Note: the PDK is modified. The flow below ran on ASAP7 with modified .lib files, in which the cells' delays, pin capacitances and power were randomly rescaled. The results are therefore not those of the original ASAP7. The other PDK files (.lef, .gds, wire RC) are unchanged.

### src/rtl/mem_pkg.sv
// Shared encodings for the load/store front end: access sizes, lane commands,
// controller FSM states and the captured request payload.
package mem_pkg;

    localparam int unsigned ADDR_W = 32;
    localparam int unsigned DATA_W = 32;
    localparam int unsigned BE_W   = 4;
    localparam int unsigned CMD_W  = 3;

    localparam logic [1:0] SZ_BYTE = 2'b00;
    localparam logic [1:0] SZ_HALF = 2'b01;
    localparam logic [1:0] SZ_WORD = 2'b10;

    localparam logic [CMD_W-1:0] CMD_WORD    = 3'b000;
    localparam logic [CMD_W-1:0] CMD_ZERO    = 3'b001;
    localparam logic [CMD_W-1:0] CMD_HALF_LO = 3'b010;
    localparam logic [CMD_W-1:0] CMD_HALF_HI = 3'b011;
    localparam logic [CMD_W-1:0] CMD_BYTE0   = 3'b100;
    localparam logic [CMD_W-1:0] CMD_BYTE1   = 3'b101;
    localparam logic [CMD_W-1:0] CMD_BYTE2   = 3'b110;
    localparam logic [CMD_W-1:0] CMD_BYTE3   = 3'b111;

    typedef enum logic [1:0] {
        ST_IDLE,
        ST_ISSUE,
        ST_WAIT,
        ST_RESP
    } state_e;

    typedef struct packed {
        logic              we;
        logic [1:0]        size;
        logic              uns;
        logic [ADDR_W-1:0] addr;
        logic [DATA_W-1:0] wdata;
    } req_t;

    // Copy the right-aligned store data onto every lane the access may hit.
    function automatic logic [DATA_W-1:0] lane_replicate(input logic [DATA_W-1:0] wdata,
                                                         input logic [1:0]        size);
        case (size)
            SZ_BYTE: return {4{wdata[7:0]}};
            SZ_HALF: return {2{wdata[15:0]}};
            default: return wdata;
        endcase
    endfunction

endpackage

### src/rtl/mem_lane_decoder.sv
// Combinational lane decode: byte enables, extraction command and alignment
// check from access size and the low address bits.
module mem_lane_decoder
    import mem_pkg::*;
(
    input  logic [1:0]       size,
    input  logic [1:0]       addr_lo,
    output logic [BE_W-1:0]  mem_be_c,
    output logic [CMD_W-1:0] rsp_command_c,
    output logic             misaligned_c
);

    always_comb begin
        mem_be_c      = '0;
        rsp_command_c = CMD_ZERO;
        misaligned_c  = 1'b0;
        case (size)
            SZ_BYTE: begin
                mem_be_c = BE_W'(4'b0001 << addr_lo);
                case (addr_lo)
                    2'd0: rsp_command_c = CMD_BYTE0;
                    2'd1: rsp_command_c = CMD_BYTE1;
                    2'd2: rsp_command_c = CMD_BYTE2;
                    2'd3: rsp_command_c = CMD_BYTE3;
                endcase
            end
            SZ_HALF: begin
                mem_be_c      = addr_lo[1] ? 4'b1100 : 4'b0011;
                rsp_command_c = addr_lo[1] ? CMD_HALF_HI : CMD_HALF_LO;
                misaligned_c  = addr_lo[0];
            end
            SZ_WORD: begin
                mem_be_c      = 4'b1111;
                rsp_command_c = CMD_WORD;
                misaligned_c  = |addr_lo;
            end
            default: misaligned_c = 1'b1;
        endcase
    end

endmodule

### src/rtl/mem_access_controller.sv
// Single-outstanding load/store front end feeding the memory extraction stage.
// Optional bus timeout is enabled with `define MEM_TIMEOUT_EN.
module mem_access_controller
    import mem_pkg::*;
#(
    parameter int unsigned TIMEOUT_CYCLES = 255,
    parameter int unsigned CNT_W          = 8
) (
    input  logic              clk,
    input  logic              rst_n,
    input  logic              req_valid,
    output logic              req_ready,
    input  logic              req_we,
    input  logic [1:0]        req_size,
    input  logic              req_unsigned,
    input  logic [ADDR_W-1:0] req_addr,
    input  logic [DATA_W-1:0] req_wdata,
    output logic              mem_valid,
    input  logic              mem_ready,
    output logic              mem_we,
    output logic [ADDR_W-1:0] mem_addr,
    output logic [BE_W-1:0]   mem_be,
    output logic [DATA_W-1:0] mem_wdata,
    input  logic              mem_rvalid,
    input  logic [DATA_W-1:0] mem_rdata,
    output logic              rsp_valid,
    input  logic              rsp_ready,
    output logic [DATA_W-1:0] rsp_data,
    output logic [CMD_W-1:0]  rsp_command,
    output logic              rsp_sign,
    output logic              rsp_misaligned,
    output logic              rsp_error
);

    if (CNT_W < 32 && TIMEOUT_CYCLES >= (32'd1 << CNT_W)) begin : g_cfg_check
        $error("TIMEOUT_CYCLES must be below 2**CNT_W");
    end

    state_e            state, state_d;
    req_t              req_q, live, src;
    logic              accept;
    logic [BE_W-1:0]   be_c;
    logic [CMD_W-1:0]  cmd_c;
    logic              mis_c;
    logic              timeout_c;

    logic              req_ready_d, mem_valid_d, mem_we_d;
    logic [ADDR_W-1:0] mem_addr_d;
    logic [BE_W-1:0]   mem_be_d;
    logic [DATA_W-1:0] mem_wdata_d, rsp_data_d;
    logic              rsp_valid_d, rsp_sign_d, rsp_misaligned_d, rsp_error_d;
    logic [CMD_W-1:0]  rsp_command_d;

    assign accept = (state == ST_IDLE) && req_valid;
    assign live   = '{we: req_we, size: req_size, uns: req_unsigned, addr: req_addr, wdata: req_wdata};
    // Decode the live request on acceptance, the captured one afterwards.
    assign src    = accept ? live : req_q;

    mem_lane_decoder u_lane_decoder (
        .size          (src.size),
        .addr_lo       (src.addr[1:0]),
        .mem_be_c      (be_c),
        .rsp_command_c (cmd_c),
        .misaligned_c  (mis_c)
    );

`ifdef MEM_TIMEOUT_EN
    localparam bit TO_EN = 1'b1;
    logic [CNT_W-1:0] cnt;
    logic             busy;

    assign busy = (state == ST_ISSUE) || (state == ST_WAIT);

    always_ff @(posedge clk) begin
        if (!rst_n) begin
            cnt <= '0;
        end else if (state_d != state && (state_d == ST_ISSUE || state_d == ST_WAIT)) begin
            cnt <= '0;
        end else if (busy) begin
            cnt <= cnt + CNT_W'(1);
        end
    end

    // Fires on the edge that would bring the count to TIMEOUT_CYCLES.
    assign timeout_c = busy && (cnt == CNT_W'(TIMEOUT_CYCLES - 1));
`else
    localparam bit TO_EN = 1'b0;
    assign timeout_c = 1'b0;
`endif

    always_ff @(posedge clk) begin
        if (!rst_n) begin
            state          <= ST_IDLE;
            req_q          <= '0;
            req_ready      <= 1'b1;
            mem_valid      <= 1'b0;
            mem_we         <= 1'b0;
            mem_addr       <= '0;
            mem_be         <= '0;
            mem_wdata      <= '0;
            rsp_valid      <= 1'b0;
            rsp_data       <= '0;
            rsp_command    <= '0;
            rsp_sign       <= 1'b0;
            rsp_misaligned <= 1'b0;
            rsp_error      <= 1'b0;
        end else begin
            state          <= state_d;
            if (accept) req_q <= live;
            req_ready      <= req_ready_d;
            mem_valid      <= mem_valid_d;
            mem_we         <= mem_we_d;
            mem_addr       <= mem_addr_d;
            mem_be         <= mem_be_d;
            mem_wdata      <= mem_wdata_d;
            rsp_valid      <= rsp_valid_d;
            rsp_data       <= rsp_data_d;
            rsp_command    <= rsp_command_d;
            rsp_sign       <= rsp_sign_d;
            rsp_misaligned <= rsp_misaligned_d;
            rsp_error      <= rsp_error_d;
        end
    end

    // Bus handshakes take priority over a timeout hitting on the same edge.
    always_comb begin
        state_d = state;
        case (state)
            ST_IDLE:  if (req_valid) state_d = mis_c ? ST_RESP : ST_ISSUE;
            ST_ISSUE: begin
                if (mem_ready)      state_d = req_q.we ? ST_RESP : ST_WAIT;
                else if (timeout_c) state_d = ST_RESP;
            end
            ST_WAIT:  if (mem_rvalid || timeout_c) state_d = ST_RESP;
            ST_RESP:  if (rsp_ready) state_d = ST_IDLE;
            default:  state_d = ST_IDLE;
        endcase
    end

    // Next values of the registered outputs, keyed on the state being entered.
    always_comb begin
        req_ready_d      = 1'b0;
        mem_valid_d      = 1'b0;
        mem_we_d         = 1'b0;
        mem_addr_d       = '0;
        mem_be_d         = '0;
        mem_wdata_d      = '0;
        rsp_valid_d      = 1'b0;
        rsp_data_d       = '0;
        rsp_command_d    = '0;
        rsp_sign_d       = 1'b0;
        rsp_misaligned_d = 1'b0;
        rsp_error_d      = 1'b0;
        case (state_d)
            ST_IDLE:  req_ready_d = 1'b1;
            ST_ISSUE: begin
                mem_valid_d = 1'b1;
                mem_we_d    = src.we;
                mem_addr_d  = {src.addr[ADDR_W-1:2], 2'b00};
                mem_be_d    = be_c;
                mem_wdata_d = lane_replicate(src.wdata, src.size);
            end
            ST_RESP: begin
                rsp_valid_d = 1'b1;
                if (state == ST_RESP) begin
                    rsp_data_d       = rsp_data;
                    rsp_command_d    = rsp_command;
                    rsp_sign_d       = rsp_sign;
                    rsp_misaligned_d = rsp_misaligned;
                    rsp_error_d      = rsp_error;
                end else if (state == ST_IDLE) begin
                    rsp_command_d    = CMD_ZERO;
                    rsp_misaligned_d = 1'b1;
                end else if (state == ST_WAIT && mem_rvalid) begin
                    rsp_data_d    = mem_rdata;
                    rsp_command_d = cmd_c;
                    rsp_sign_d    = ~src.uns && (src.size != SZ_WORD);
                end else if (state == ST_ISSUE && mem_ready) begin
                    rsp_command_d = CMD_ZERO;
                end else begin
                    rsp_command_d = CMD_ZERO;
                    rsp_error_d   = TO_EN;
                end
            end
            default: ;
        endcase
    end

endmodule

### config.mk
export PLATFORM = asap7
export DESIGN_NAME = mem_access_controller
export DESIGN_NICKNAME = d
export VERILOG_FILES = /design/src/rtl/mem_pkg.sv /design/src/rtl/mem_lane_decoder.sv /design/src/rtl/mem_access_controller.sv
export SDC_FILE = /design/constraint.sdc
export NUM_CORES = 1
export LEC_CHECK = 0
export ABC_AREA = 1
export BUFFER_PORTS_ARGS = -buffer_cell BUFx3_ASAP7_75t_R
export CAP_MARGIN = 20
export CORE_MARGIN = 1
export CORE_UTILIZATION = 35
export CORNER = TC
export CTS_CLUSTER_DIAMETER = 30
export DETAILED_ROUTE_END_ITERATION = 16
export GPL_TIMING_DRIVEN = 0
export PLACE_DENSITY = 0.56
export SLEW_MARGIN = 20
export SYNTH_ARGS = -nofsm -noshare
export SYNTH_HDL_FRONTEND = slang
export SYNTH_SLANG_ARGS = --single-unit
export TC_NLDM_LIB_FILES = /design/modified/asap7sc7p5t_AO_RVT_TT_nldm_211120.lib /design/modified/asap7sc7p5t_INVBUF_RVT_TT_nldm_220122.lib /design/modified/asap7sc7p5t_OA_RVT_TT_nldm_211120.lib /design/modified/asap7sc7p5t_SIMPLE_RVT_TT_nldm_211120.lib /design/modified/asap7sc7p5t_SEQ_RVT_TT_nldm_220123.lib
### constraint.sdc
# times in ps, capacitances in fF
create_clock -name clk -period 1225 [get_ports clk]
set_clock_uncertainty 5 [all_clocks]
set_input_delay 183.75 -clock clk [delete_from_list [all_inputs] [get_ports clk]]
set_output_delay 183.75 -clock clk [all_outputs]
set_load 0.5 [all_outputs]
### asap7_excerpts/config.mk
# From asap7/config.mk (excerpt)
# The design's config.mk overrides what is set with ?=.
export DONT_USE_CELLS          = *x1p*_ASAP7* *xp*_ASAP7*
export DONT_USE_CELLS          += SDF* ICG*
export PLACE_DENSITY ?= 0.60
export MIN_ROUTING_LAYER       ?= M2
export MIN_CLK_ROUTING_LAYER   ?= M4
export MAX_ROUTING_LAYER       ?= M7
### asap7_excerpts/tech.lef
# From asap7/lef/asap7_tech_1x_201209.lef (excerpt)
LAYER M2
  TYPE ROUTING ;
  DIRECTION HORIZONTAL ;
  WIDTH 0.018 ;
  PITCH 0.045 0.036 ;
END M2
LAYER M3
  TYPE ROUTING ;
  DIRECTION VERTICAL ;
  PITCH 0.036 ;
  WIDTH 0.018 ;
END M3
LAYER M4
  TYPE ROUTING ;
  DIRECTION HORIZONTAL ;
  PITCH 0.048 ;
  WIDTH 0.024 ;
END M4
LAYER M5
  TYPE ROUTING ;
  DIRECTION VERTICAL ;
  PITCH 0.048 ;
  WIDTH 0.024 ;
END M5
LAYER M6
  TYPE ROUTING ;
  DIRECTION HORIZONTAL ;
  PITCH 0.064 ;
  WIDTH 0.032 ;
END M6
LAYER M7
  TYPE ROUTING ;
  DIRECTION VERTICAL ;
  PITCH 0.064 ;
  WIDTH 0.032 ;
  TYPE ROUTING ;
  DIRECTION VERTICAL ;
END M7
# From asap7/lef/asap7sc7p5t_28_R_1x_220121a.lef (excerpt)
SITE asap7sc7p5t
  CLASS CORE ;
  SIZE 0.054 BY 0.270 ;
END asap7sc7p5t
### asap7_excerpts/setRC.tcl
# From asap7/setRC.tcl (excerpt)
# kohm/um and fF/um, for estimates until the routed wires are extracted.
set_layer_rc -layer M2 -resistance 4.62311E-02 -capacitance 1.84542E-01
set_layer_rc -layer M3 -resistance 3.63251E-02 -capacitance 1.53955E-01
set_layer_rc -layer M4 -resistance 2.03083E-02 -capacitance 1.89434E-01
set_layer_rc -layer M5 -resistance 1.93005E-02 -capacitance 1.71593E-01
set_layer_rc -layer M6 -resistance 1.18619E-02 -capacitance 1.76146E-01
set_layer_rc -layer M7 -resistance 1.25311E-02 -capacitance 1.47030E-01
set_wire_rc -signal -resistance 3.23151E-02 -capacitance 1.73323E-01
set_wire_rc -clock -resistance 5.13971E-02 -capacitance 1.44549E-01
### asap7_excerpts/modified/cells.lib
/* modified .lib: these are not the original PDK's values */
/* Excerpt of the modified library that the flow read. Cells: for some kinds of gate, the type with
   the most instances after synthesis (run 1). Some cells of the worst setup path after synthesis
   (run 1) are included. Delay tables are given for some arcs of that path, cut to the rows and
   columns near its slews and loads. The other tables are samples, cut to their first index points.
   All files have the units and conditions of the first. Everything else is left out. */
/* /design/modified/asap7sc7p5t_AO_RVT_TT_nldm_211120.lib (modified) */
library (asap7sc7p5t_AO_RVT_TT_nldm_211120) {
  delay_model : table_lookup;
  capacitive_load_unit (1,ff);
  leakage_power_unit : "1pW";
  time_unit : "1ps";
  voltage_unit : "1V";
  nom_voltage : 0.7;
  lu_table_template (delay_template_7x7_x1) {
    variable_1 : input_net_transition;
    variable_2 : total_output_net_capacitance;
  }
  cell (AO21x1_ASAP7_75t_R) {
    area : 0.08748;
    leakage_power () {
      value : 245.093;
    }
    pin (Y) {
      direction : output;
      function : "(A1 * A2) + (B)";
      max_capacitance : 46.08;
    }
    pin (A1) {
      direction : input;
      capacitance : 0.561585;
    }
    pin (A2) {
      direction : input;
      capacitance : 0.57572;
    }
    pin (B) {
      direction : input;
      capacitance : 0.576444;
    }
  }
  cell (AOI21x1_ASAP7_75t_R) {
    area : 0.11664;
    pin (Y) {
      direction : output;
      function : "(!A1 * !B) + (!A2 * !B)";
      max_capacitance : 23.04;
      timing () {
        related_pin : "A2";
        timing_sense : negative_unate;
        timing_type : combinational;
        cell_rise (delay_template_7x7_x1) {
          index_1 ("40, 80, 160");
          index_2 ("0.36, 0.72, 1.44, 2.88");
          values ( \
            "21.317, 24.0399, 29.0443, 37.8608", \
            "27.2605, 30.9022, 37.1502, 48.2071", \
            "35.5432, 40.2606, 48.4805, 62.8565" \
          );
        }
      }
    }
    pin (A1) {
      direction : input;
      capacitance : 1.12365;
    }
    pin (A2) {
      direction : input;
      capacitance : 0.972922;
    }
    pin (B) {
      direction : input;
      capacitance : 1.14571;
    }
  }
}
/* /design/modified/asap7sc7p5t_INVBUF_RVT_TT_nldm_220122.lib (modified) */
library (asap7sc7p5t_INVBUF_RVT_TT_nldm_211120) {
  lu_table_template (delay_template_7x7_x1) {
    variable_1 : input_net_transition;
    variable_2 : total_output_net_capacitance;
  }
  power_lut_template (power_template_7x7_x1) {
    variable_1 : input_transition_time;
    variable_2 : total_output_net_capacitance;
  }
  cell (BUFx2_ASAP7_75t_R) {
    area : 0.0729;
    leakage_power () {
      value : 294.68;
    }
    pin (Y) {
      direction : output;
      function : "A";
      max_capacitance : 92.16;
    }
    pin (A) {
      direction : input;
      capacitance : 0.45948;
    }
  }
  cell (BUFx3_ASAP7_75t_R) {
    area : 0.08748;
    pin (Y) {
      direction : output;
      function : "A";
      max_capacitance : 92.16;
      timing () {
        related_pin : "A";
        timing_sense : positive_unate;
        timing_type : combinational;
        cell_fall (delay_template_7x7_x1) {
          index_1 ("20, 40");
          index_2 ("5.76, 11.52");
          values ( \
            "35.5255, 43.7846", \
            "43.7107, 52.2164" \
          );
        }
      }
    }
    pin (A) {
      direction : input;
      capacitance : 0.541447;
    }
  }
  cell (INVx1_ASAP7_75t_R) {
    area : 0.04374;
    leakage_power () {
      value : 79.8077;
    }
    pin (Y) {
      direction : output;
      function : "!A";
      max_capacitance : 46.08;
      timing () {
        related_pin : "A";
        timing_sense : negative_unate;
        timing_type : combinational;
        cell_rise (delay_template_7x7_x1) {
          index_1 ("20, 40, 80");
          index_2 ("5.76, 11.52");
          values ( \
            "28.5626, 48.4368", \
            "35.1665, 55.0114", \
            "47.8012, 68.5988" \
          );
        }
      }
      internal_power () {
        related_pin : "A";
        rise_power (power_template_7x7_x1) {
          index_1 ("5, 10, 20");
          index_2 ("0.72, 1.44");
          values ( \
            "0.133734, 0.137233", \
            "0.127861, 0.131162", \
            "0.125802, 0.127888" \
          );
        }
      }
    }
    pin (A) {
      direction : input;
      capacitance : 0.526939;
    }
  }
}
/* /design/modified/asap7sc7p5t_OA_RVT_TT_nldm_211120.lib (modified) */
library (asap7sc7p5t_OA_RVT_TT_nldm_211120) {
  lu_table_template (delay_template_7x7_x1) {
    variable_1 : input_net_transition;
    variable_2 : total_output_net_capacitance;
  }
  cell (OA21x2_ASAP7_75t_R) {
    area : 0.10206;
    leakage_power () {
      value : 485.454;
    }
    pin (Y) {
      direction : output;
      function : "(A1 * B) + (A2 * B)";
      max_capacitance : 92.16;
    }
    pin (A1) {
      direction : input;
      capacitance : 0.599059;
    }
    pin (A2) {
      direction : input;
      capacitance : 0.631682;
    }
    pin (B) {
      direction : input;
      capacitance : 0.618466;
    }
  }
  cell (OAI21x1_ASAP7_75t_R) {
    area : 0.11664;
    pin (Y) {
      direction : output;
      function : "(!A1 * !A2) + (!B)";
      max_capacitance : 46.08;
      timing () {
        related_pin : "A2";
        timing_sense : negative_unate;
        timing_type : combinational;
        cell_fall (delay_template_7x7_x1) {
          index_1 ("20, 40");
          index_2 ("2.88, 5.76, 11.52");
          values ( \
            "24.6363, 35.9549, 58.5996", \
            "30.3262, 42.6428, 65.2125" \
          );
        }
      }
    }
    pin (A1) {
      direction : input;
      capacitance : 1.20139;
    }
    pin (A2) {
      direction : input;
      capacitance : 1.0287;
    }
    pin (B) {
      direction : input;
      capacitance : 1.35075;
    }
  }
}
/* /design/modified/asap7sc7p5t_SIMPLE_RVT_TT_nldm_211120.lib (modified) */
library (asap7sc7p5t_SIMPLE_RVT_TT_nldm_211120) {
  lu_table_template (delay_template_7x7_x1) {
    variable_1 : input_net_transition;
    variable_2 : total_output_net_capacitance;
  }
  power_lut_template (power_template_7x7_x1) {
    variable_1 : input_transition_time;
    variable_2 : total_output_net_capacitance;
  }
  cell (AND2x2_ASAP7_75t_R) {
    area : 0.08748;
    leakage_power () {
      value : 384.95;
    }
    pin (Y) {
      direction : output;
      function : "(A * B)";
      max_capacitance : 92.16;
      timing () {
        related_pin : "A";
        timing_sense : positive_unate;
        timing_type : combinational;
        cell_rise (delay_template_7x7_x1) {
          index_1 ("5, 10");
          index_2 ("1.44, 2.88, 5.76");
          values ( \
            "31.787, 37.6485, 47.8323", \
            "33.7684, 39.6122, 49.8353" \
          );
        }
      }
    }
    pin (A) {
      direction : input;
      capacitance : 0.497826;
    }
    pin (B) {
      direction : input;
      capacitance : 0.542112;
    }
  }
  cell (NAND2x1_ASAP7_75t_R) {
    area : 0.08748;
    leakage_power () {
      value : 193.419;
    }
    pin (Y) {
      direction : output;
      function : "(!A) + (!B)";
      max_capacitance : 46.08;
      timing () {
        related_pin : "B";
        timing_sense : negative_unate;
        timing_type : combinational;
        cell_fall (delay_template_7x7_x1) {
          index_1 ("20, 40");
          index_2 ("0.72, 1.44");
          values ( \
            "12.7698, 16.386", \
            "16.1296, 21.124" \
          );
        }
      }
    }
    pin (A) {
      direction : input;
      capacitance : 1.0892;
    }
    pin (B) {
      direction : input;
      capacitance : 1.08936;
    }
  }
  cell (NOR2x1_ASAP7_75t_R) {
    area : 0.08748;
    leakage_power () {
      value : 167.408;
    }
    pin (Y) {
      direction : output;
      function : "(!A * !B)";
      max_capacitance : 46.08;
      internal_power () {
        related_pin : "B";
        rise_power (power_template_7x7_x1) {
          index_1 ("5, 10");
          index_2 ("0.72, 1.44");
          values ( \
            "0.152814, 0.155809", \
            "0.14797, 0.152578" \
          );
        }
      }
    }
    pin (A) {
      direction : input;
      capacitance : 1.04141;
    }
    pin (B) {
      direction : input;
      capacitance : 1.05787;
    }
  }
  cell (NOR2x2_ASAP7_75t_R) {
    area : 0.1458;
    pin (Y) {
      direction : output;
      function : "(!A * !B)";
      max_capacitance : 92.16;
      timing () {
        related_pin : "B";
        timing_sense : negative_unate;
        timing_type : combinational;
        cell_fall (delay_template_7x7_x1) {
          index_1 ("10, 20, 40, 80");
          index_2 ("5.76, 11.52, 23.04");
          values ( \
            "19.1405, 30.1383, 51.9409", \
            "23.2193, 34.1482, 55.9183", \
            "30.5576, 42.4647, 64.1377", \
            "40.9292, 56.7093, 81.1239" \
          );
        }
      }
    }
    pin (A) {
      direction : input;
      capacitance : 2.00802;
    }
    pin (B) {
      direction : input;
      capacitance : 2.13286;
    }
  }
  cell (OR3x1_ASAP7_75t_R) {
    area : 0.08748;
    leakage_power () {
      value : 181.767;
    }
    pin (Y) {
      direction : output;
      function : "(A) + (B) + (C)";
      max_capacitance : 46.08;
      timing () {
        related_pin : "A";
        timing_sense : positive_unate;
        timing_type : combinational;
        cell_rise (delay_template_7x7_x1) {
          index_1 ("5, 10, 20");
          index_2 ("0.72, 1.44");
          values ( \
            "15.5665, 19.147", \
            "17.5271, 21.1008", \
            "20.8908, 24.4732" \
          );
        }
      }
    }
    pin (A) {
      direction : input;
      capacitance : 0.502783;
    }
    pin (B) {
      direction : input;
      capacitance : 0.470103;
    }
    pin (C) {
      direction : input;
      capacitance : 0.470346;
    }
  }
  cell (TIELOx1_ASAP7_75t_R) {
    area : 0.04374;
    leakage_power () {
      value : 2.89728;
    }
    pin (L) {
      direction : output;
      function : "0";
    }
  }
}
/* /design/modified/asap7sc7p5t_SEQ_RVT_TT_nldm_220123.lib (modified) */
library (asap7sc7p5t_SEQ_RVT_TT_nldm_220123) {
  lu_table_template (delay_template_7x7) {
    variable_1 : input_net_transition;
    variable_2 : total_output_net_capacitance;
  }
  power_lut_template (passive_power_template_7x1) {
    variable_1 : input_transition_time;
  }
  cell (DFFHQNx1_ASAP7_75t_R) {
    area : 0.2916;
    leakage_power () {
      value : 624.885;
    }
    pin (QN) {
      direction : output;
      function : "IQN";
      max_capacitance : 46.08;
      timing () {
        related_pin : "CLK";
        timing_sense : non_unate;
        timing_type : rising_edge;
        cell_rise (delay_template_7x7) {
          index_1 ("5, 10");
          index_2 ("0.72, 1.44");
          values ( \
            "39.8528, 43.9947", \
            "41.3196, 45.4662" \
          );
        }
      }
    }
    pin (CLK) {
      direction : input;
      capacitance : 0.579178;
      internal_power () {
        when : "(!D * !QN)";
        fall_power (passive_power_template_7x1) {
          index_1 ("5, 10, 20");
          values ( \
            "0.441854, 0.439212, 0.43467" \
          );
        }
      }
    }
    pin (D) {
      direction : input;
      capacitance : 0.681763;
    }
    ff (IQN,IQNN) {
      clocked_on : "CLK";
      next_state : "!D";
    }
  }
}
# results with the modified .lib
* Word-level counts from Yosys, hierarchy flattened
Index checks and enable logic that the tools add are counted.
Word-level totals: register bits 179, bits of input ports 106, output and inout port bits 110, word-level logic and storage cells 66
Cells by class: equality and inequality tests 11, shifts and indexed selects 1, mux-type cells 25, bitwise operators 1, reductions and logical operators 10
Operators by type and width (number):
- two-way mux 68 bit | 1
- two-way mux 32 bit | 2
- case mux 32 bit (2 select lines) | 1
- equality test 2 bit (second input constant) | 6
- case mux 3 bit (4 select lines) | 1
- case mux 4 bit (3 select lines) | 1
- two-way mux 2 bit | 5
- case mux 3 bit (3 select lines) | 1
- equality test 2 x 1 -> 1 bit (second input constant) | 4
- zero test 2 bit | 4
- two-way mux 1 bit | 8
- case mux 2 bit (4 select lines) | 1
- two-way mux 3 bit | 2
- two-way mux 4 bit | 1
- AND reduction 2 bit | 2
- left shift 1 x 2 -> 4 bit (first input constant) | 1
- logical AND 1 bit | 3
- case mux 1 bit (3 select lines) | 1
- != test 2 bit (second input constant) | 1
- OR reduction 2 bit | 1
- NOT 1 bit | 1

* Longest topological paths before layout
Gate-level depths: netlist (run 1).
depth after elaboration 10, mapped depth 12, depth with buffers taken out 10

* Modules after synthesis
A second synthesis (run 1) with hierarchy kept.
Second synthesis, totals: cells, all modules 850, area, all modules 109.758 um2
Modules (own cells, without submodules):
- mem_access_controller | times used 1, cells each 825, area each 106.798 um2
- mem_lane_decoder | times used 1, cells each 25, area each 2.960 um2

* Worst setup path after synthesis (run 1)
Ideal clock, no wire load.
path type in2reg, start point in req_valid, end point reg rsp_data[12], setup time 18.0 ps, arrival time 531.7 ps, data required time 1202.0 ps, path slack 670.2 ps, cell stages on the path 12, cells stage by stage BUFx2 > INVx1 > NOR2x1 > NOR2x1 > NOR2x2 > AOI21x1 > OAI21x1 > NAND2x1 > NAND2x1 > BUFx3 > BUFx6f > NOR2x1
On the way: word-level cells in the longest chain between the ends 9, elaborated cells on any way between the ends 12, those cells by class 3 x eq/ne; 5 x mux; 4 x reduce/logical
RTL lines:
- start: declaration | RTL line mem_access_controller.sv:11 | input logic req_valid,
- logical AND 1 bit | RTL line mem_access_controller.sv:54 | assign accept = (state == ST_IDLE) && req_valid;
- two-way mux 68 bit
- equality test 2 bit, or another cell as far along | RTL line mem_lane_decoder.sv:17 | case (size)
- case mux 1 bit (3 select lines) | RTL line mem_lane_decoder.sv:17
- two-way mux 2 bit | RTL line mem_access_controller.sv:129 | ST_IDLE: if (req_valid) state_d = mis_c ? ST_RESP : ST_ISSUE;
- two-way mux 2 bit (*) | RTL line mem_access_controller.sv:129
- case mux 2 bit (4 select lines) (*) | RTL line mem_access_controller.sv:128 | case (state)
- equality test 2 bit (*) | RTL line mem_access_controller.sv:154 | case (state_d)
- AND reduction 2 bit (no line) (*)
- end signal: assignment | RTL line mem_access_controller.sv:117 | rsp_data <= rsp_data_d;
- end: declaration | RTL line mem_access_controller.sv:28 | output logic [DATA_W-1:0] rsp_data,
Every way passes the cells marked *; elsewhere a longest branch is shown, timed or not. A chain may end at the register's enable or synchronous reset.

* Worst setup path after layout (run 1)
start point in req_valid, end point reg mem_addr[9]
On the way: word-level cells in the longest chain between the ends 9, elaborated cells on any way between the ends 12, those cells by class 3 x eq/ne; 5 x mux; 4 x reduce/logical
RTL lines:
- logical AND 1 bit | RTL line mem_access_controller.sv:54
- two-way mux 68 bit
- equality test 2 bit, or another cell as far along | RTL line mem_lane_decoder.sv:17
- case mux 1 bit (3 select lines) | RTL line mem_lane_decoder.sv:17
- two-way mux 2 bit (2 in a row) | RTL line mem_access_controller.sv:129
- case mux 2 bit (4 select lines) | RTL line mem_access_controller.sv:128
- equality test 2 x 1 -> 1 bit | RTL line mem_access_controller.sv:154
- AND reduction 2 bit (no line)
- end signal: assignment | RTL line mem_access_controller.sv:113 | mem_addr <= mem_addr_d;
- end: declaration | RTL line mem_access_controller.sv:21 | output logic [ADDR_W-1:0] mem_addr,
Several ways; a longest one is shown, not always the timed one.

* Use of the excerpt's cells after synthesis (run 1)
Cells by type:
- NOR2x1 | number 252, area of all instances 22.045 um2
- DFFHQNx1 | number 177, area of all instances 51.613 um2
- INVx1 | number 141, area of all instances 6.167 um2
- AO21x1 | number 66, area of all instances 5.774 um2
- BUFx2 | number 30, area of all instances 2.187 um2
- NOR2x2 | number 21, area of all instances 3.062 um2
- AOI21x1 | number 16, area of all instances 1.866 um2
- NAND2x1 | number 16, area of all instances 1.400 um2
- BUFx3 | number 13, area of all instances 1.137 um2
- OA21x2 | number 12, area of all instances 1.225 um2
- AND2x2 | number 10, area of all instances 0.875 um2
- OR3x1 | number 8, area of all instances 0.700 um2
- OAI21x1 | number 4, area of all instances 0.467 um2
- TIELOx1 | number 1, area of all instances 0.044 um2
- other types (9) | number 56, area of all instances 8.427 um2
- total | number 823, area of all instances 106.988 um2

* Cell delays on the worst setup path before layout (run 1)
Ideal clock, no wire load.
Launch: path type in2reg, input arrival 183.8 ps
Arc by arc:
- BUFx2 | timing arc A -> Y, edges fall -> fall, input slew 0.0 ps, fanout 4, load 3.90 fF, cell delay 27.5 ps
- INVx1 | timing arc A -> Y, edges fall -> rise, input slew 22.4 ps, fanout 5, load 6.11 fF, cell delay 30.5 ps
- NOR2x1 | timing arc A -> Y, edges rise -> fall, input slew 49.6 ps, fanout 2, load 1.60 fF, cell delay 28.4 ps
- NOR2x1 | timing arc B -> Y, edges fall -> rise, input slew 29.2 ps, fanout 1, load 2.13 fF, cell delay 24.5 ps
- NOR2x2 | timing arc B -> Y, edges rise -> fall, input slew 31.6 ps, fanout 8, load 8.03 fF, cell delay 32.0 ps
- AOI21x1 | timing arc A2 -> Y, edges fall -> rise, input slew 42.4 ps, fanout 1, load 1.03 fF, cell delay 26.6 ps
- OAI21x1 | timing arc A2 -> Y, edges rise -> fall, input slew 34.2 ps, fanout 2, load 4.00 fF, cell delay 33.3 ps
- NAND2x1 | timing arc B -> Y, edges fall -> rise, input slew 45.9 ps, fanout 2, load 1.63 fF, cell delay 30.9 ps
- NAND2x1 | timing arc B -> Y, edges rise -> fall, input slew 34.0 ps, fanout 2, load 1.00 fF, cell delay 16.9 ps
- BUFx3 | timing arc A -> Y, edges fall -> fall, input slew 21.4 ps, fanout 10, load 10.50 fF, cell delay 42.9 ps
- BUFx6f | timing arc A -> Y, edges fall -> fall, input slew 35.4 ps, fanout 10, load 10.55 fF, cell delay 39.9 ps
- NOR2x1 | timing arc B -> Y, edges fall -> rise, input slew 22.0 ps, fanout 1, load 0.68 fF, cell delay 14.4 ps
At the end point: arrival time 531.7 ps, data required time 1202.0 ps, path slack 670.2 ps

# results with the modified .lib
==> flow_summary.yaml, run 1 <==
cells_and_area:
  nets: 1161
  diodes: 0
  final_util_pct: 45.5
  fin_cells: 1196
  drive_above_1_share_pct: 31.8
  nFillCells: 1569
  area.growth.synth_to_final_pct: 28.2
  stdcell_area_um2: 137
timing:
  setup_violations: 0
  tns_ps: 0
  rsz0062_at_grt: "no"
  max_slew.worst_pin.slew_ps: 100
  post-route-period-util_pct: 40.3
  slew_violations: 0
  hold_violations: 0
  fmax_mhz: 2020
  slew_headroom_pct: 68.6
  min_period_ps: 494
cts:
  cts-root-buf: "BUFx4"
  numCtsBuffers: 17
  clock-sinks: 177
  clk_latency_ps: 110
  cts_resized: 0
  h-tree-depth: 4
  cts_tree: "done"
  path_clk_slew_ps: 26
  postCtsSetupRepairBufs: 0
  ctsHoldBuffers: 0
  clockBufferDepth: 2
floorplan:
  die-area_um2: 380
  die_w_um: 19.5
  fp.dieH_um: 19.5
  coreArea_um2: 301
  row_count: 64
  start_util_pct: 35.5
  ios: 216
worst_setup_path:
  cp_max_fo: 10
  crit_arrival_ps: 577
  rr_startpoint: "state[1]"
  reg2reg_depth: 11
  crit_path_end_kind: "flip-flop"
  r2r_slack_ps: 763
  cp_num_buf_inv: 7
  path_cells: "BUFx2 > INVx1 > NOR2x1 > BUFx3 > INVx2 > BUFx2 > BUFx3 > BUFx3 > NOR2x1 > AO21x1 > NOR2x1"
  crit_slowest_cell: "BUFx3"
  required_ps: 1308
  critPathMaxStageDelay_ps: 54
  critPathLaunch: "req_valid"
  start_kind: "primary input"
  rr_endpoint: "mem_addr[9]"
  critPathKind: "primary input to flip-flop"
  cp_top_family: "buffers and inverters"
  cp_num_cells: 11
  worstSetupEndpoint: "mem_addr[9]"
worst_hold_path:
  hold_class: "flip-flop to flip-flop"
drt:
  wl_m4_um: 180
  vias: 6980
  wl_m2_um: 976
  final_antenna_net_count: 0
  top_layer_used: "M5"
  first_pass_iters: 4
  drtIter0Drc: 99
  via_per_inst: 5.84
  wl_per_cell_um: 1.90
  drc: 0
  wirelength_um: 2270
  wl_m3_um: 977
global_route:
  grt_max_degree: 19
  grt_pass1_wl_um: 3530
  overflow: 0
  first_global_vias: 6806
  grt_use_total_pct: 7.49
synthesis:
  syn-cell-area_um2: 107
  yosysSeqAreaShare_pct: 48.2
  synth_top_cell_by_area: "DFFHQNx1"
  avgSynthCellArea_um2: 0.130
  synth-async-reset-ratio_pct: 0
  ys_top_cells_by_count: "252 x NOR2x1, 177 x DFFHQNx1, 141 x INVx1"
  synth_ff_type: "DFFHQNx1"
  synth_top_area_share_pct: 48.2
  synth-seq-cells: 177
  yosys.cell_count.top_type: "NOR2x1"
  synth_cell_types: 23
  yosys_warnings: 1
  synth.area.top_cells: "DFFHQNx1 48%, NOR2x1 21%, INVx1 5.8%"
  netlist_instances: 823
power:
  fin_total_pwr_w: 0.000462
  p_leak_nw: 280
  p_per_area_nw_per_um2: 3370
  peakVddDrop_mv: 1.24
place:
  place_inst: 1164
  place.gp.congestion: 0.531
  dp_hpwl_um: 1740
  numPortBuffers: 211
  placed_cell_area_um2: 129
job:
  drv_cap: 0
run_status:
  status: "finished, final reports clean"
-- worst min-delay path by stage --
stage	startpoint	slack [ps]	to	depth (start not counted)
3_5_place_dp	rsp_data[12]	63	rsp_data[12]	3
4_1_cts	rsp_data[12]	64	rsp_data[12]	3
5_1_grt	rsp_data[20]	67	rsp_data[20]	3
3_3_place_gp	rsp_data[10]	64	rsp_data[10]	3
6_report	rsp_data[14]	64	rsp_data[14]	3
2_1_floorplan	rsp_data[22]	62	rsp_data[22]	3
-- power breakdown --
part / internal, W / switching (W) / leakage, nW
Combinational: 0.0000542 / 0.0000753 / 157
Sequential: 0.000152 / 0.00000414 / 107
Clock: 0.0000899 / 0.0000865 / 16.3
-- worst reg2reg max path, stage by stage, from the launching register on --
cell and delay (ps):
DFFHQNx1 43, BUFx3 33, NAND2x2 38, NOR2x1 28
BUFx3 44, INVx2 18, BUFx2 42, BUFx3 53
BUFx3 55, NOR2x1 26, AO21x1 43, NOR2x1 18
-- cell families after synthesis --
kind of cell           count (synthesis)  synth area share (%)
flip-flops                           177                  48.2
AO/OA/AOI/OAI                        134                  13.6
other                                  1                0.0409
AND/OR/NAND/NOR                      319                  28.1
buffers and inverters                192                  10.0
-- state kept, by name (all words and copies together), names as in the netlist --
signal          count
rsp_data           32
rsp_command         3
mem_we              1
mem_wdata          32
rsp_misaligned      1
mem_valid           1
rsp_valid           1
req_q              68
rsp_sign            1
mem_addr           30
state               2
req_ready           1
mem_be              4
-- cell usage in the layout (no fill, tap or decap), types with 2 or more instances in the layout --
cell	Yosys	layout
BUFx12f	2	2
OR3x1	8	8
DFFHQNx1	177	177
CKINVDCx8	0	4
AND2x2	10	10
BUFx6f	4	4
NOR3x1	8	8
INVx2	2	2
BUFx2	30	30
BUFx3	13	224
AOI21x1	16	16
INVx6	0	2
NOR2x2	21	21
INVx1	141	141
NAND2x2	2	2
AO21x1	66	66
NAND2x1	16	16
OA21x2	12	12
OAI21x1	4	4
TIELOx1	1	3
NOR2x1	252	252
BUFx10	0	17
CKINVDCx9p33	0	3
CKINVDCx11	0	2
AOI22x1	35	35
-- routing by layer --
layer  up-vias  global-route usage [%]
M7           -                       0
M6           0                       0
M5           0                    3.22
M4         129                    3.17
M3         326                    13.5
M2        3590                    17.0
M1        2935                       -
-- layout make-up --
class | count | area (µm²) | area share [%]
flip-flops and latches | 177 | 51.6 | 37.6
multi-input cells | 453 | 44.6 | 32.5
repair buffers | 211 | 18.5 | 13.5
inverters | 143 | 6.28 | 4.58
plain buffers | 49 | 4.43 | 3.23
clock inverters | 14 | 4.33 | 3.16
well taps | 128 | 3.73 | 2.72
clock buffers | 18 | 3.57 | 2.60
tie cells | 3 | 0.131 | 0.0957
-- stage by stage --
step / hold WS, ps / setup slack (ps)
2_1_floorplan: 62.0 / 670
3_3_place_gp: 63.8 / 627
3_5_place_dp: 63.4 / 623
4_1_cts: 64.3 / 733
5_1_grt: 67.1 / 720
6_report: 63.8 / 731
Note: power is estimated with default switching activity, not from simulation.
==> run 2: changes to the inputs <==
==> constraint.sdc (replaced) <==
# times in ps, capacitances in fF
create_clock -name clk -period 470 [get_ports clk]
set_clock_uncertainty 5 [all_clocks]
set_input_delay 70.5 -clock clk [delete_from_list [all_inputs] [get_ports clk]]
set_output_delay 70.5 -clock clk [all_outputs]
set_load 0.5 [all_outputs]
# results with the modified .lib
==> flow_summary.yaml, run 2 (same netlist as run 1, synthesis figures left out) <==
floorplan:
  fp.dieH_um: 19.5
  row_count: 64
  coreArea_um2: 301
  die_w_um: 19.5
  ios: 216
  die-area_um2: 380
  start_util_pct: 35.5
worst_setup_path:
  required_ps: 558
  cp_num_buf_inv: 4
  cp_max_fo: 10
  crit_arrival_ps: 536
  cp_num_cells: 12
  cp_top_family: "simple AND/OR/NAND/NOR gates"
  crit_slowest_cell: "BUFx4f"
  critPathMaxStageDelay_ps: 45
  crit_path_end_kind: "flip-flop"
  critPathKind: "flip-flop to flip-flop"
  start_kind: "flip-flop"
  path_cells: "BUFx3 > INVx1 > NOR2x1 > AOI21x1 > NOR2x2 > AOI21x1 > OAI21x1 > NAND2x1 > NAND2x1 > BUFx4f > BUFx6f > NOR2x1"
  reg2reg_depth: 12
power:
  p_seq_share_pct: 33.6
  clockPowerShare_pct: 37.9
  p_leak_nw: 286
  p_sw_w: 0.000434
  swShare_pct: 35.8
  power_frac_comb_pct: 28.6
  peakVddDrop_mv: 3.24
  p_per_area_nw_per_um2: 8670
  internal_power_w: 0.000779
global_route:
  m2_usage_pct: 17.1
  grt_util_m3_pct: 13.9
  overflow: 0
  grt_use_total_pct: 7.55
  use_m4_pct: 3.12
  busiest_layer: "M2"
  grt_pass1_wl_um: 3580
  first_global_vias: 6983
  grt_max_degree: 19
drt:
  vias: 7112
  wl_per_cell_um: 1.86
  via_per_inst: 5.77
  wirelength_um: 2290
  drtIter0Drc: 97
  final_antenna_net_count: 0
  first_pass_iters: 3
  drc: 0
job:
  drv_cap: 0
place:
  dp_hpwl_um: 1740
  place.gp.congestion: 0.531
  numPortBuffers: 211
  placed_cell_area_um2: 129
cts:
  cts-root-buf: "BUFx4"
  clock-sinks: 177
  clk_latency_ps: 110
  h-tree-depth: 4
  numCtsBuffers: 17
  clockBufferDepth: 2
  path_clk_slew_ps: 27
  cts_tree: "done"
timing:
  fmax_mhz: 2240
  max_slew.worst_pin.slew_ps: 99.5
  setup_violations: 0
  min_period_ps: 447
  tns_ps: 0
  rsz0062_at_grt: "no"
  post-route-period-util_pct: 95.1
  hold_violations: 0
  slew_headroom_pct: 68.9
  slew_violations: 0
cells_and_area:
  stdcell_area_um2: 140
  largest_reg_flops: 68
  mostFrequentLayoutCells: "252 x NOR2x1, 222 x BUFx3, 177 x DFFHQNx1, 141 x INVx1, 66 x AO21x1"
  top_register: "req_q"
  area.growth.synth_to_final_pct: 30.9
  nets: 1197
  reg.largest.list: "req_q (68), mem_wdata (32), rsp_data (32)"
  diodes: 0
  layout_commonest_cell: "NOR2x1"
  drive_above_1_share_pct: 34.1
run_status:
  status: "finished, final reports clean"
worst_hold_path:
  hold_class: "primary input to flip-flop"
  hold_depth: 4
## run 2: changes by cell type in the layout (fill, tap and decap cells not counted)
cell,delta
BUFx6f,+1
BUFx4f,+4
BUFx2,+33
BUFx3,-2
## run 2: final timing paths
kind           startpoint      endpoint  slack (ps)
min reg2reg  rsp_data[14]  rsp_data[14]          64
min          mem_rdata[8]   rsp_data[8]           9
max              state[0]  rsp_data[21]          23
max reg2reg      state[0]  rsp_data[21]          23
## run 2: what timing repair did
action | 4_1_cts | 5_1_grt
setup buffers | 0 | 3
setup endpoints to repair | 0 | 76
hold buffers | 33 | 0
resized for setup | 0 | 6
hold endpoints to repair | 33 | 0
## run 2: stage by stage
step | utilization, % | setup slack (ps) | total power (W) | hold WS (ps) | cells
after floorplan | - | 28.5 | 0.000670 | 62.0 | 825
after global placement | 42.9 | -15.1 | 0.000764 | 63.8 | 1164
after detailed placement | 42.9 | -18.3 | 0.000765 | 63.4 | 1164
after CTS | 46.3 | 5.63 | 0.00122 | 4.42 | 1229
after global routing | 46.5 | 1.07 | 0.00126 | 0.734 | 1232
final | 46.5 | 22.8 | 0.00121 | 8.72 | 1232
## run 2: tightest hold or removal path, cell delays in order
cell and delay, ps:
BUFx2 19, BUFx3 21, AOI22x1 13, NOR2x1 13
## run 2: power by group through the flow
stage                     Clock, W  Combinational (W)  Sequential (W)
after floorplan                  0           0.000249        0.000421
after global placement           0           0.000342        0.000423
after detailed placement         0           0.000342        0.000423
after CTS                 0.000468           0.000348        0.000408
after global routing      0.000481           0.000367        0.000409
final                     0.000459           0.000347        0.000407
## run 2: area by class of cell
type / count / area [µm²]
fill: 1563 / 161
sequential: 177 / 51.6
multi-input combinational: 453 / 44.6
timing repair buffer: 247 / 21.1
inverter: 143 / 6.28
buffer: 49 / 4.61
clock inverter: 14 / 4.33
tap: 128 / 3.73
clock buffer: 18 / 3.57
tie: 3 / 0.131
## run 2: routing by layer
layer  part of all wire, %  wire length [µm]
M2                      43               986
M3                      44              1010
M4                     7.7               176
M5                     5.4               124
M6                       0                 0
M7                       0                 0
==> run 3: changes to the inputs <==
--- a/config.mk
+++ b/config.mk
@@ -15,6 +15,7 @@
 export DETAILED_ROUTE_END_ITERATION = 16
 export GPL_TIMING_DRIVEN = 0
 export PLACE_DENSITY = 0.56
+export RECOVER_POWER = 100
 export SLEW_MARGIN = 20
 export SYNTH_ARGS = -nofsm -noshare
 export SYNTH_HDL_FRONTEND = slang
# results with the modified .lib
==> flow_summary.yaml, run 3 (same netlist as run 1, synthesis figures left out) <==
global_route:
  overflow: 0
  grt_pass1_wl_um: 3580
  grt_max_degree: 19
  grt_use_total_pct: 7.55
  first_global_vias: 6983
cells_and_area:
  final_util_pct: 45.7
  largest_reg_flops: 68
  reg.largest.list: "req_q (68), mem_wdata (32), rsp_data (32)"
  mostFrequentLayoutCells: "261 x NOR2x1, 177 x DFFHQNx1, 171 x BUFx2, 141 x INVx1, 115 x BUFx3"
  nets: 1197
  stdcell_area_um2: 138
  layout_commonest_cell: "NOR2x1"
  diodes: 0
  area.growth.synth_to_final_pct: 28.8
  top_register: "req_q"
  drive_above_1_share_pct: 33.2
floorplan:
  fp.dieH_um: 19.5
  row_count: 64
  die_w_um: 19.5
  start_util_pct: 35.5
  die-area_um2: 380
  coreArea_um2: 301
  ios: 216
timing:
  fmax_mhz: 2230
  rsz0062_at_grt: "no"
  post-route-period-util_pct: 95.4
  slew_headroom_pct: 68.5
  tns_ps: 0
  setup_violations: 0
  min_period_ps: 448
  fin_hold_ws_ps: 8.73
  slew_violations: 0
  hold_violations: 0
  max_slew.worst_pin.slew_ps: 101
drt:
  drc: 0
  vias: 7112
  via_per_inst: 5.77
  wl_per_cell_um: 1.87
  first_pass_iters: 3
  wirelength_um: 2300
  final_antenna_net_count: 0
  drtIter0Drc: 93
cts:
  cts-root-buf: "BUFx4"
  numCtsBuffers: 17
  clk_latency_ps: 110
  path_clk_slew_ps: 27
  h-tree-depth: 4
  clockBufferDepth: 2
  clock-sinks: 177
  cts_tree: "done"
power:
  p_per_area_nw_per_um2: 8700
  fin_total_pwr_w: 0.00120
  peakVddDrop_mv: 3.24
  p_leak_nw: 270
worst_hold_path:
  hold_depth: 4
  hold_class: "primary input to flip-flop"
  holdPathEnd: "rsp_data[8]"
  min-delay-start: "mem_rdata[8]"
place:
  numPortBuffers: 211
  place.gp.congestion: 0.531
  dp_hpwl_um: 1740
  placed_cell_area_um2: 129
job:
  drv_cap: 0
worst_setup_path:
  required_ps: 558
  r2r_slack_ps: 22
  cp_top_family: "simple AND/OR/NAND/NOR gates"
  path_cells: "BUFx3 > INVx1 > NOR2x1 > AOI21x1 > NOR2x2 > AOI21x1 > OAI21x1 > NAND2x1 > NAND2x1 > BUFx4f > BUFx6f > NOR2x1"
  reg2reg_depth: 12
  crit_slowest_cell: "BUFx4f"
  rr_endpoint: "rsp_data[21]"
  start_kind: "flip-flop"
  crit_path_end_kind: "flip-flop"
  critPathKind: "flip-flop to flip-flop"
  rr_startpoint: "state[0]"
  critPathMaxStageDelay_ps: 45
  cp_num_buf_inv: 4
  cp_max_fo: 10
  crit_arrival_ps: 537
run_status:
  status: "finished, final reports clean"
==> run 3: how the worst max path moves through the flow <==
| stage | start | endpoint | slack [ps] | cells past startpoint |
|---|---|---|---|---|
| global placement | req_valid | mem_addr[9] | -15 | 11 |
| CTS | state[1] | mem_addr[9] | 6 | 11 |
| detailed placement | req_valid | mem_addr[9] | -18 | 11 |
| floorplan | req_valid | rsp_data[12] | 28 | 12 |
| global route | state[0] | rsp_data[21] | 1 | 12 |
| finish | state[0] | rsp_data[21] | 22 | 12 |
==> run 3: area by class of cell <==
class,count,area (µm²)
inverter,143,6.28
timing repair buffer,247,19.6
clock inverter,14,4.33
multi-input combinational,453,44.1
tap,128,3.73
fill,1603,164
buffer,49,4.45
clock buffer,18,3.57
sequential,177,51.6
tie,3,0.131
==> run 3: what timing repair did <==
item | 4_1_cts | 5_1_grt
resized for setup | 0 | 6
hold buffers | 33 | 0
setup endpoints to repair | 0 | 76
endpoints found under the hold margin | 33 | 0
setup buffers | 0 | 3
==> run 3: stage by stage <==
step	std cells	worst slack [ps]
finish	1232	21.7
global route	1232	1.07
CTS	1229	5.63
detailed placement	1164	-18.3
global placement	1164	-15.1
floorplan	825	28.5
==> run 3: where the power goes <==
group | internal, W | leakage [nW] | switching [W] | total [W]
clock network | 0.000234 | 16.3 | 0.000226 | 0.000460
registers | 0.000397 | 107 | 0.0000108 | 0.000407
logic | 0.000137 | 147 | 0.000193 | 0.000331
==> run 3: tightest hold or removal path: stages <==
cell and delay (ps):
BUFx2 19, BUFx3 21, AOI22x1 13, NOR2x1 13
==> run 3: metal layers <==
metal | vias to the layer above | routed length (µm) | GRT usage, %
M7 | - | 0 | 0
M6 | 0 | 0 | 0
M5 | 0 | 122 | 3.02
M4 | 127 | 172 | 3.12
M3 | 327 | 1010 | 13.9
M2 | 3651 | 994 | 17.1
M1 | 3007 | - | -
